$ cat config.mk
export PLATFORM = ihp-sg13g2
export DESIGN_NAME = micro_sequencer
export DESIGN_NICKNAME = d
export VERILOG_FILES = /design/src/rtl/micro_sequencer.sv
export SDC_FILE = /design/constraint.sdc
export NUM_CORES = 1
export LEC_CHECK = 0
export BUFFER_PORTS_ARGS = -buffer_cell sg13g2_buf_4
export CAP_MARGIN = 20
export CORE_MARGIN = 20
export CORE_UTILIZATION = 45
export CTS_CLUSTER_DIAMETER = 100
export CTS_CLUSTER_SIZE = 7
export DETAILED_ROUTE_END_ITERATION = 8
export HOLD_SLACK_MARGIN = 0.05
export PLACE_DENSITY = 0.77
export SLEW_MARGIN = 20
export SYNTH_ARGS = -nofsm -noshare
export SYNTH_HDL_FRONTEND = slang
export SYNTH_SLANG_ARGS = --single-unit
$ cat constraint.sdc
create_clock -name clk -period 1.9 [get_ports clk]
set_clock_uncertainty 0.05 [all_clocks]
set_input_delay 0.38 -clock clk [delete_from_list [all_inputs] [get_ports clk]]
set_output_delay 0.38 -clock clk [all_outputs]
set_load 0.03 [all_outputs]
$ cat src/rtl/micro_sequencer.sv
// micro_sequencer: next-address logic for a microcoded control unit.
// Holds the registered micro-PC, stretches multi-cycle microinstructions
// through a WAIT state, counts instruction fetches and traps into a sticky
// HALT whenever the next micro-PC would land on TRAP_ADDR.
module micro_sequencer #(
  parameter logic [4:0] FETCH_ADDR = 5'b00000,
  parameter logic [4:0] TRAP_ADDR  = 5'b11111
) (
  input  logic        clk,
  input  logic        rst,
  input  logic [1:0]  addr_ctl,
  input  logic [4:0]  dt1_addr,
  input  logic [4:0]  dt2_addr,
  input  logic        hold,
  input  logic [3:0]  wait_len,
  output logic [4:0]  upc,
  output logic        instr_start,
  output logic        illegal,
  output logic [15:0] instr_count,
  output logic [1:0]  dbg_state
);

  localparam logic [1:0] ST_RUN  = 2'b00;
  localparam logic [1:0] ST_WAIT = 2'b01;
  localparam logic [1:0] ST_HALT = 2'b10;

  localparam logic [1:0] AC_SEQ   = 2'b00;
  localparam logic [1:0] AC_DISP1 = 2'b01;
  localparam logic [1:0] AC_DISP2 = 2'b10;
  localparam logic [1:0] AC_FETCH = 2'b11;

  logic [1:0]  state_q, state_d;
  logic [3:0]  wcnt_q, wcnt_d;
  logic [4:0]  upc_q, upc_d;
  logic        illegal_q, illegal_d;
  logic        start_q, start_d;
  logic [15:0] count_q, count_d;

  logic [4:0]  nxt_addr;
  logic        take_nxt;

  // Candidate next micro-PC selected by the current microinstruction.
  always_comb begin
    nxt_addr = upc_q + 5'd1;
    case (addr_ctl)
      AC_SEQ:   nxt_addr = upc_q + 5'd1;
      AC_DISP1: nxt_addr = dt1_addr;
      AC_DISP2: nxt_addr = dt2_addr;
      AC_FETCH: nxt_addr = FETCH_ADDR;
      default:  nxt_addr = upc_q + 5'd1;
    endcase
  end

  // Sequencer FSM: RUN advances or enters WAIT, WAIT counts down, HALT is sticky.
  // A WAIT that reaches wcnt=1 applies the next address on that same edge, so a
  // microinstruction lasts exactly 1+wait_len unstalled cycles.
  always_comb begin
    state_d   = state_q;
    wcnt_d    = wcnt_q;
    upc_d     = upc_q;
    illegal_d = illegal_q;
    start_d   = 1'b0;
    count_d   = count_q;
    take_nxt  = 1'b0;

    case (state_q)
      ST_RUN: begin
        if (!hold) begin
          if (wait_len != 4'd0) begin
            wcnt_d  = wait_len;
            state_d = ST_WAIT;
          end else begin
            take_nxt = 1'b1;
          end
        end
      end
      ST_WAIT: begin
        if (!hold) begin
          if (wcnt_q > 4'd1) begin
            wcnt_d = wcnt_q - 4'd1;
          end else begin
            take_nxt = 1'b1;
          end
        end
      end
      ST_HALT: begin
        state_d = ST_HALT;
      end
      default: begin
        state_d = ST_RUN;
      end
    endcase

    if (take_nxt) begin
      wcnt_d = 4'd0;
      if (nxt_addr == TRAP_ADDR) begin
        state_d   = ST_HALT;
        upc_d     = TRAP_ADDR;
        illegal_d = 1'b1;
      end else begin
        state_d = ST_RUN;
        upc_d   = nxt_addr;
        if (addr_ctl == AC_FETCH) begin
          count_d = count_q + 16'd1;
          start_d = 1'b1;
        end
      end
    end
  end

  // State registers with synchronous reset; reset overrides hold and any state.
  always_ff @(posedge clk) begin
    if (rst) begin
      state_q   <= ST_RUN;
      wcnt_q    <= 4'd0;
      upc_q     <= FETCH_ADDR;
      illegal_q <= 1'b0;
      start_q   <= 1'b0;
      count_q   <= 16'd0;
    end else begin
      state_q   <= state_d;
      wcnt_q    <= wcnt_d;
      upc_q     <= upc_d;
      illegal_q <= illegal_d;
      start_q   <= start_d;
      count_q   <= count_d;
    end
  end

  assign upc         = upc_q;
  assign instr_start = start_q;
  assign illegal     = illegal_q;
  assign instr_count = count_q;
  assign dbg_state   = state_q;

endmodule

==> metrics.txt, run 1 <==
max incr delay on CP=0.27 ns; GRT Util Overall=0.0593; Critical Path Source Type=flop; Routed Antenna Nets=0; Max-Cap Viols=0; post-route worst setup slack=0.486 ns; Die X=124 µm; final period utilization=0.744; Area Overhead vs Synth=28.9%; clock-pin slew on the worst setup and hold paths=0.04 ns; fin nets=306; cell area power density=322 nW/µm²; critical path arrival=1.44 ns; detailed-route via count=1580; Resized cells post-CTS=0; RSZ-0062 raised after global routing=no; max-fanout violation count=0; Fmax achieved=707 MHz; clock buffer depth=2; Routed WL=6150 µm; TAP cells=0; Final Critical Period=1.41 ns; Buf+Inv Stages, Crit Path=2; post-detailed-route via-to-cell ratio=5.49; synth warn=1; crit-path max FO=7; cell taking the most area after synthesis=dfrbpq_1; Routed wire per std cell=21.4 µm; area of the multi-input gates=1610 µm²; synth top area cells=dfrbpq_1 45%, nor2_1 7.1%, xnor2_1 5.5%; Port-buffer cells=43; number of diodes=0; Worst Setup End Kind=flop; via count of the first global-routing pass=1644; Unique masters post-synth=32; maximum vdd drop=0.00220 V; CP Cell Sequence=inv_1 -> a22oi_1 -> buf_1 -> or2_1 -> nand2_1 -> a221oi_1; die height=124 µm; # hold bufs at CTS=0; Worst path slowest cell=a22oi_1; Slew HR=0.880; Setup violations, final=0; 1st-iter DRT viols=96; Crit Path Category=flop to flop; total I/O pin count=44; Worst-Skew Late Latency=0.22 ns; Primary FF master, synth=dfrbpq_1; area share of the largest cell type after synthesis=0.446; initial core utilization=0.478; post-CTS setup buffers=0; site row count=21; CTS tree=done; post-place setup slack=0.269 ns; Root Buffer=buf_4; share of cells above drive strength 1=0.198; initial antenna violation count=0; DP HPWL=5020 µm; CP top delay family=compound AO/OA/AOI/OAI gates; Register Area=1420 µm²; Worst-Margin Slew=0.301 ns; Pre-antenna DRT Iters=4; DRC viols=0; first-pass GRT wire length=10300 µm; grt total ovfl=0; GP Congestion=0.506; final setup TNS=0 ns; Leakage=183 nW; Clock Sinks=29; Post-DP Area=3960 µm²; min-delay worst type=flop to flop; final hold slack=0.245 ns; proportion of synthesized chip area in sequential cells=0.446; core area=6670 µm²; #FFs+latches synth=29; die area=15400 µm²; CTS Buf Count=9; largest net degree at the start of global routing=9; Required @ worst endpoint=1.93 ns; Synth Instances=208; max-slew violations=0; final hold viol count=0; R2R setup slack=0.49 ns; finished layout cell area=4110 µm²; outcome=complete, no violations; utilization after layout=0.616; fill cell count=355; Post-Syn Area per Cell=15.3 µm²; Cell Area, Synth=3190 µm²; H-tree depth reported by CTS=3
## synth_stat cells, types with 7 or more instances
cell type,count
dfrbpq_1,29
nor3_1,8
o21ai_1,14
nand2_1,19
nand3_1,7
a21oi_1,8
nor2b_1,10
nor2_1,31
buf_1,7
nor4_1,7
inv_1,7
xnor2_1,12
## cells by family (layout without fill, tap and decap cells)
family | after synthesis | in the layout | synth area share
other | 1 | 29 | 0.00228
xor gates and xnor gates | 13 | 13 | 0.0592
DFF | 29 | 29 | 0.446
and+or+nand+nor | 106 | 106 | 0.298
AOI/OAI and AO/OA | 35 | 35 | 0.113
muxes | 6 | 6 | 0.0342
buffers and inverters | 18 | 70 | 0.0472
## per-stage QoR
| stage | total power, mW | std cells |
|---|---|---|
| after floorplan | 0.956 | 236 |
| after global placement | 1.01 | 276 |
| after detailed placement | 1.01 | 276 |
| after CTS | 1.33 | 288 |
| after global routing | 1.38 | 288 |
| final | 1.32 | 288 |
## worst register-to-register path, stage by stage (launching register included)
cell and delay (ns):
dfrbpq_1 0.22, inv_1 0.11, a22oi_1 0.27, buf_1 0.16, or2_1 0.16, nand2_1 0.18
a221oi_1 0.12
## routing by layer
metal | global-route usage | vias to the layer above | routed length (µm)
Metal1 | - | 876 | -
Metal2 | 0.164 | 669 | 3540
Metal3 | 0.0834 | 35 | 2440
Metal4 | 0 | 0 | 175
Metal5 | 0 | - | 0
## where the power goes
group          internal [mW]  switching (mW)  total (mW)
clock network          0.177           0.145       0.323
registers              0.847          0.0116       0.859
logic                 0.0588          0.0836       0.142
total                   1.08           0.241        1.32
## cell usage in the layout, fill, tap and decap left out, drive strengths merged, types with 2 or more instances in the layout
cell type / n
o21ai: 14
a21o: 3
nand2b: 2
a22oi: 6
nor2: 31
mux2: 6
nor4: 8
nand2: 19
nand3: 7
tiehi: 29
a221oi: 4
a21oi: 8
and3: 3
nor3: 9
xnor2: 12
and2: 4
nand4: 6
buf: 60
nor2b: 10
inv: 10
and4: 3
or2: 3
dfrbpq: 29
## cell type report
class | count | area share
Timing Repair Buffer | 51 | 0.166
Inverter | 7 | 0.00928
Sequential cell | 29 | 0.346
Tie cell | 29 | 0.0512
Multi-Input combinational cell | 160 | 0.392
Clock inverter | 3 | 0.00398
Clock buffer | 9 | 0.0318
## final timing paths
kind              cells after the start    startpoint         to
hold / removal                        2       illegal    illegal
hold reg to reg                       2       illegal    illegal
setup reg to reg                      6  dbg_state[0]  wcnt_q[0]
setup / recovery                      6  dbg_state[0]  wcnt_q[0]
## flip-flops by register name, summed over array words and instances, names as in the netlist
signal,cells
dbg_state,2
upc,5
illegal,1
instr_count,16
wcnt_q,4
instr_start,1
No activity file was read; power rests on OpenSTA's default activity.
==> run 2: changes to the inputs <==
- PLACE_DENSITY: 0.77 -> 0.79
- clock period: 1.9 -> 1.2 ns (I/O delays scaled with it)
==> run 2 against run 1 <==
  * Non-clock buffer count is 49 higher
  * Power increased by 65%
  * Sequential share of layout area down 3.2 points
  * Via count rose by 12%
  * Combinational power is 96% higher
  * Critical path type unchanged
  * Final area up 12%
  * Clock-buffer cell count is 3 higher
  * Die area unchanged
  * Largest power group unchanged
  * Flip-flop and latch count is the same
  * Clock power rose by 69%
  * Register-to-register slack worse by 0.47 ns
==> metrics.txt, run 2 (synthesis gave the netlist of run 1 again) <==
WL Metal3=2710 µm (+11%); Worst Setup End Kind=flop; Worst path slowest cell=dfrbpq_1; GRT Util Overall=0.0637 (+0.00438); site row count=21 (unchanged); Fmax achieved=848 MHz (+20%); Root Buffer=buf_4; most used cell along the critical path=nor2_1; 1st-iter DRT viols=128 (+33%); Switch Pwr=0.407 mW (+69%); Flop pwr share=0.622 (-0.027); Worst-Skew Late Latency=0.22 ns (about the same); fin nets=355 (+16%); Pre-antenna DRT Iters=4 (unchanged); Routed wire per std cell=20.5 µm (-4.3%); Comb power frac=0.127 (+0.019); die height=124 µm (unchanged); grt total ovfl=0 (unchanged); critical path arrival=1.23 ns (-0.21 ns); max incr delay on CP=0.20 ns (-0.07 ns); largest net degree at the start of global routing=9 (unchanged); max-slew violations=0 (unchanged); core area=6670 µm² (unchanged); RSZ-0062 raised after global routing=yes; final hold viol count=0 (unchanged); Layout Cells excl Fill=340 (+18%); detailed-route via count=1776 (+12%); total I/O pin count=44 (unchanged); Metal4 Wirelength=304 µm (+74%); clock-pin slew on the worst setup and hold paths=0.04 ns (about the same); Max-Cap Viols=0 (unchanged); final setup TNS=0 ns (unchanged); TAP cells=0 (unchanged); maximum vdd drop=0.00408 V (+86%); Worst-Margin Slew=0.205 ns (-0.0963 ns); clock buffer depth=2 (unchanged); max-fanout violation count=0 (unchanged); most frequent cells in the layout=54 x buf_4, 49 x buf_1, 31 x nor2_1; Routed Antenna Nets=0 (unchanged); outcome=complete, no violations; cell area power density=475 nW/µm² (+47%); finished layout cell area=4600 µm² (+12%); Clock Power Share=0.250 (+0.006); DP HPWL=5510 µm (+9.8%); DRC viols=0 (unchanged); die area=15400 µm² (unchanged); Port-buffer cells=43 (unchanged); Post-DP Area=4310 µm² (+8.8%); Critical Path Source Type=flop; CTS Buf Count=9 (unchanged); final period utilization=0.983 (+0.238); Slew HR=0.918 (+0.0384); first-pass GRT wire length=10900 µm (+5.4%); Routed WL=6960 µm (+13%); Die X=124 µm (unchanged); Largest register FFs=16 (unchanged); via count of the first global-routing pass=1774 (+7.9%); most common library cell in the layout ignoring fill and taps=buf_4; initial antenna violation count=0 (unchanged); Final Critical Period=1.18 ns (-0.235 ns); Clock Sinks=29 (unchanged); Required @ worst endpoint=1.25 ns (-0.68 ns); Cell Int Power=1.78 mW (+64%); Setup violations, final=0 (unchanged); initial core utilization=0.478 (unchanged); H-tree depth reported by CTS=3 (unchanged); min-delay worst type=input pin to flop; Area Overhead vs Synth=44.5%; number of diodes=0 (unchanged); CTS tree=done; # hold bufs at CTS=0 (unchanged); placed cell count=318 (+15%); crit-path max FO=8 (+1); Crit Path Category=flop to flop; post-detailed-route via-to-cell ratio=5.22 (-4.8%); Sw Share=0.186 (+0.00449); WL Metal2=3940 µm (+11%); GP Congestion=0.513 (+1.2%); share of cells above drive strength 1=0.271 (+0.0727); CP Cell Sequence=nor2_1 -> a22oi_1 -> buf_4 -> buf_1 -> nor4_2 -> xnor2_1 -> nor2_1; Leakage=155 nW (-15%)
==> run 2: cell types whose count changed in the layout (fill, tap and decap cells not counted), moves of 2 or more <==
cell / delta
nor4_2: +4
nor2b_2: +2
buf_1: +41
nor4_1: -4
dfrbpq_2: +14
buf_4: +2
nor2b_1: -2
dfrbpq_1: -14
buf_2: +9
==> run 2: per-layer routing <==
layer	vias to the layer above	part of all wire	GRT usage
Metal5	-	0	0
Metal4	0	0.044	0.00151
Metal3	47	0.39	0.0848
Metal2	752	0.57	0.181
Metal1	977	-	-
==> run 2: power groups by stage <==
stage,clock [mW],combinational (mW),sequential (mW)
after detailed placement,0,0.255,1.38
after global placement,0,0.251,1.38
after global routing,0.604,0.307,1.36
after floorplan,0,0.131,1.39
final,0.547,0.279,1.36
after CTS,0.560,0.257,1.36
==> run 2: path summary, 6_finish.rpt <==
path / slack (ns) / endpoint / cells after the start / from
hold / removal: 0.19 / dbg_state[0] / 3 / hold
hold reg to reg: 0.25 / illegal / 2 / illegal
setup reg to reg: 0.02 / instr_count[2] / 7 / wcnt_q[1]
setup / recovery: 0.02 / instr_count[2] / 7 / wcnt_q[1]
==> run 2: timing repair <==
item,CTS,global route
pin swaps,0,6
cloned,0,0
setup endpoints to repair,2,21
setup buffers,0,7
resized for setup,1,14
==> run 2: layout make-up <==
| cell class | count | area (µm²) |
|---|---|---|
| inverters | 7 | 38.1 |
| clock buffers | 12 | 152 |
| flip-flops and latches | 29 | 1450 |
| tie cells | 29 | 210 |
| fillers | 348 | 2060 |
| multi-input cells | 160 | 1670 |
| clock inverters | 3 | 16.3 |
| repair buffers | 100 | 1070 |
==> run 2: worst max-delay path, delay by kind of cell, from the launching register on <==
family	cells	cell delay [ns]
flip-flops	1	0.20
AND/OR/NAND/NOR	3	0.33
buffers and inverters	2	0.23
AO/OA/AOI/OAI	1	0.12
XOR/XNOR	1	0.13
==> run 2: stage by stage <==
stage	hold WS, ns	worst slack [ns]	util	power (mW)
global placement	0.232	-0.101	0.647	1.63
global route	0.189	-0.0301	0.691	2.27
finish	0.195	0.0208	0.691	2.19
floorplan	0.244	-0.0453	-	1.52
CTS	0.184	0.0202	0.672	2.18
detailed placement	0.250	-0.131	0.647	1.63
==> run 3: changes to the inputs <==
- PLACE_DENSITY: 0.79 -> 0.77
- clock period: 1.2 -> 1.3 ns (I/O delays scaled with it)
==> run 3 against run 2 <==
  * Wire length fell by 7.9%
  * Clock-buffer cell count increased by 1
  * Sequential share of layout area is 1.6 points higher
  * Hold slack better by 0.016 ns
  * Non-clock buffer count decreased by 29
  * Power is 8.5% lower
  * Worst setup slack better by 0.087 ns
  * Combinational power is 18% lower
  * Clock power down 5.5%
  * Sequential power fell by 7%
==> metrics.txt, run 3 (synthesis gave the netlist of run 1 again) <==
outcome=complete, no violations; initial core utilization=0.478 (unchanged); 1st-iter DRT viols=122 (-4.7%); max-slew violations=0 (unchanged); Slew HR=0.908 (-0.0106); CP Cell Sequence=and4_2 -> nand4_1 -> nor3_2 -> nand4_1 -> mux2_1; WL Metal3=2550 µm (-6.1%); most common library cell in the layout ignoring fill and taps=buf_4; final hold viol count=0 (unchanged); WL Metal2=3770 µm (-4.1%); most used cell along the critical path=nand4_1; Post-DP Area=4130 µm² (-4.3%); Fmax achieved=839 MHz (-1.1%); post-CTS setup buffers=0 (unchanged); area of the multi-input gates=1630 µm² (-2.6%); Die X=124 µm (unchanged); GRT Util Overall=0.0613 (-0.00235); Routed Antenna Nets=0 (unchanged); DRC viols=0 (unchanged); core area=6670 µm² (unchanged); Critical Path Source Type=flop; maximum vdd drop=0.00360 V (-12%); Area Overhead vs Synth=35.7%; site row count=21 (unchanged); CTS tree=done; # hold bufs at CTS=0 (unchanged); Worst-Skew Late Latency=0.22 ns (about the same); Worst-Margin Slew=0.231 ns (+0.0266 ns); die height=124 µm (unchanged); finished layout cell area=4330 µm² (-6.0%); DP HPWL=5260 µm (-4.5%); Routed wire per std cell=20.5 µm (+0.36%); Routed WL=6410 µm (-7.9%); fill cell count=360 (+3.4%); CP top delay family=simple AND/OR/NAND/NOR gates; post-detailed-route via-to-cell ratio=5.37 (+2.8%); clock buffer depth=2 (unchanged); total I/O pin count=44 (unchanged); RSZ-0062 raised after global routing=yes; Register Area=1430 µm² (-1.3%); Pre-antenna DRT Iters=4 (unchanged); max-fanout violation count=0 (unchanged); Worst path slowest cell=dfrbpq_1; Worst Setup End Kind=flop; fin nets=326 (-8.2%); H-tree depth reported by CTS=3 (unchanged); CTS Buf Count=9 (unchanged); Port-buffer cells=43 (unchanged); final hold slack=0.211 ns (+0.0156 ns); Largest register FFs=16 (unchanged); die area=15400 µm² (unchanged); most frequent cells in the layout=54 x buf_4, 31 x nor2_1, 29 x tiehi; Layout Cells excl Fill=312 (-8.2%); placed cell count=296 (-6.9%); detailed-route via count=1675 (-5.7%); min-delay worst type=input pin to flop; max incr delay on CP=0.21 ns (about the same); Crit Path Category=flop to flop; TAP cells=0 (unchanged); Leakage=168 nW (+8.6%); critical path arrival=1.25 ns (+0.02 ns); grt total ovfl=0 (unchanged); final period utilization=0.917 (-0.0654); Max-Cap Viols=0 (unchanged); crit-path max FO=4 (-4); first-pass GRT wire length=10500 µm (-3.4%); via count of the first global-routing pass=1732 (-2.4%); number of diodes=0 (unchanged); Root Buffer=buf_4; Metal4 Wirelength=83 µm (-73%); clock-pin slew on the worst setup and hold paths=0.04 ns (about the same); utilization after layout=0.649 (-0.0416); share of cells above drive strength 1=0.224 (-0.0462); Setup violations, final=0 (unchanged); Final Critical Period=1.19 ns (+0.0132 ns); post-route worst setup slack=0.108 ns (+0.0868 ns); largest net degree at the start of global routing=9 (unchanged); GP Congestion=0.510 (-0.55%); Resized cells post-CTS=0 (-1); Required @ worst endpoint=1.36 ns (+0.11 ns); Clock Sinks=29 (unchanged); cell area power density=462 nW/µm² (-2.6%); post-place setup slack=-0.0442 ns (+0.0868 ns); Buf+Inv Stages, Crit Path=0 (-2); initial antenna violation count=0 (unchanged)
[run 3: area by class of cell]
class | instances | area share
inverter | 7 | 0.00881
tie | 29 | 0.0486
clock inverter | 3 | 0.00377
sequential | 29 | 0.330
multi-input combinational | 160 | 0.377
timing repair buffer | 71 | 0.195
clock buffer | 13 | 0.0369
[run 3: worst paths after layout]
check,from,to,slack (ns),cells past startpoint
worst max register to register,instr_count[8],instr_count[14],0.11,5
worst min register to register,illegal,illegal,0.24,2
worst max-delay path,instr_count[8],instr_count[14],0.11,5
worst min-delay path,hold,dbg_state[0],0.21,3
[run 3: per-layer routing]
layer   vias up  part of all wire  global-route usage
Metal1      923                 -                   -
Metal2      727              0.59               0.169
Metal3       25              0.40              0.0868
Metal4        0             0.013                   0
Metal5        -                 0                   0
[run 3: report_power, final]
part | internal (mW) | total (mW) | switching (mW)
logic | 0.0994 | 0.229 | 0.129
clock network | 0.294 | 0.517 | 0.223
registers | 1.24 | 1.26 | 0.0160
[run 3: worst reg2reg max path, stage delays in order (launching register included)]
cell and delay (ns):
dfrbpq_1 0.21, and4_2 0.21, nand4_1 0.16, nor3_2 0.15, nand4_1 0.14, mux2_1 0.16
[run 3: stage by stage]
step                       TNS, ns  total power [mW]
after floorplan                  0              1.40
after global placement      -0.102              1.48
after detailed placement    -0.419              1.49
after CTS                        0              2.01
after global routing      -0.00213              2.08
final                            0              2.00
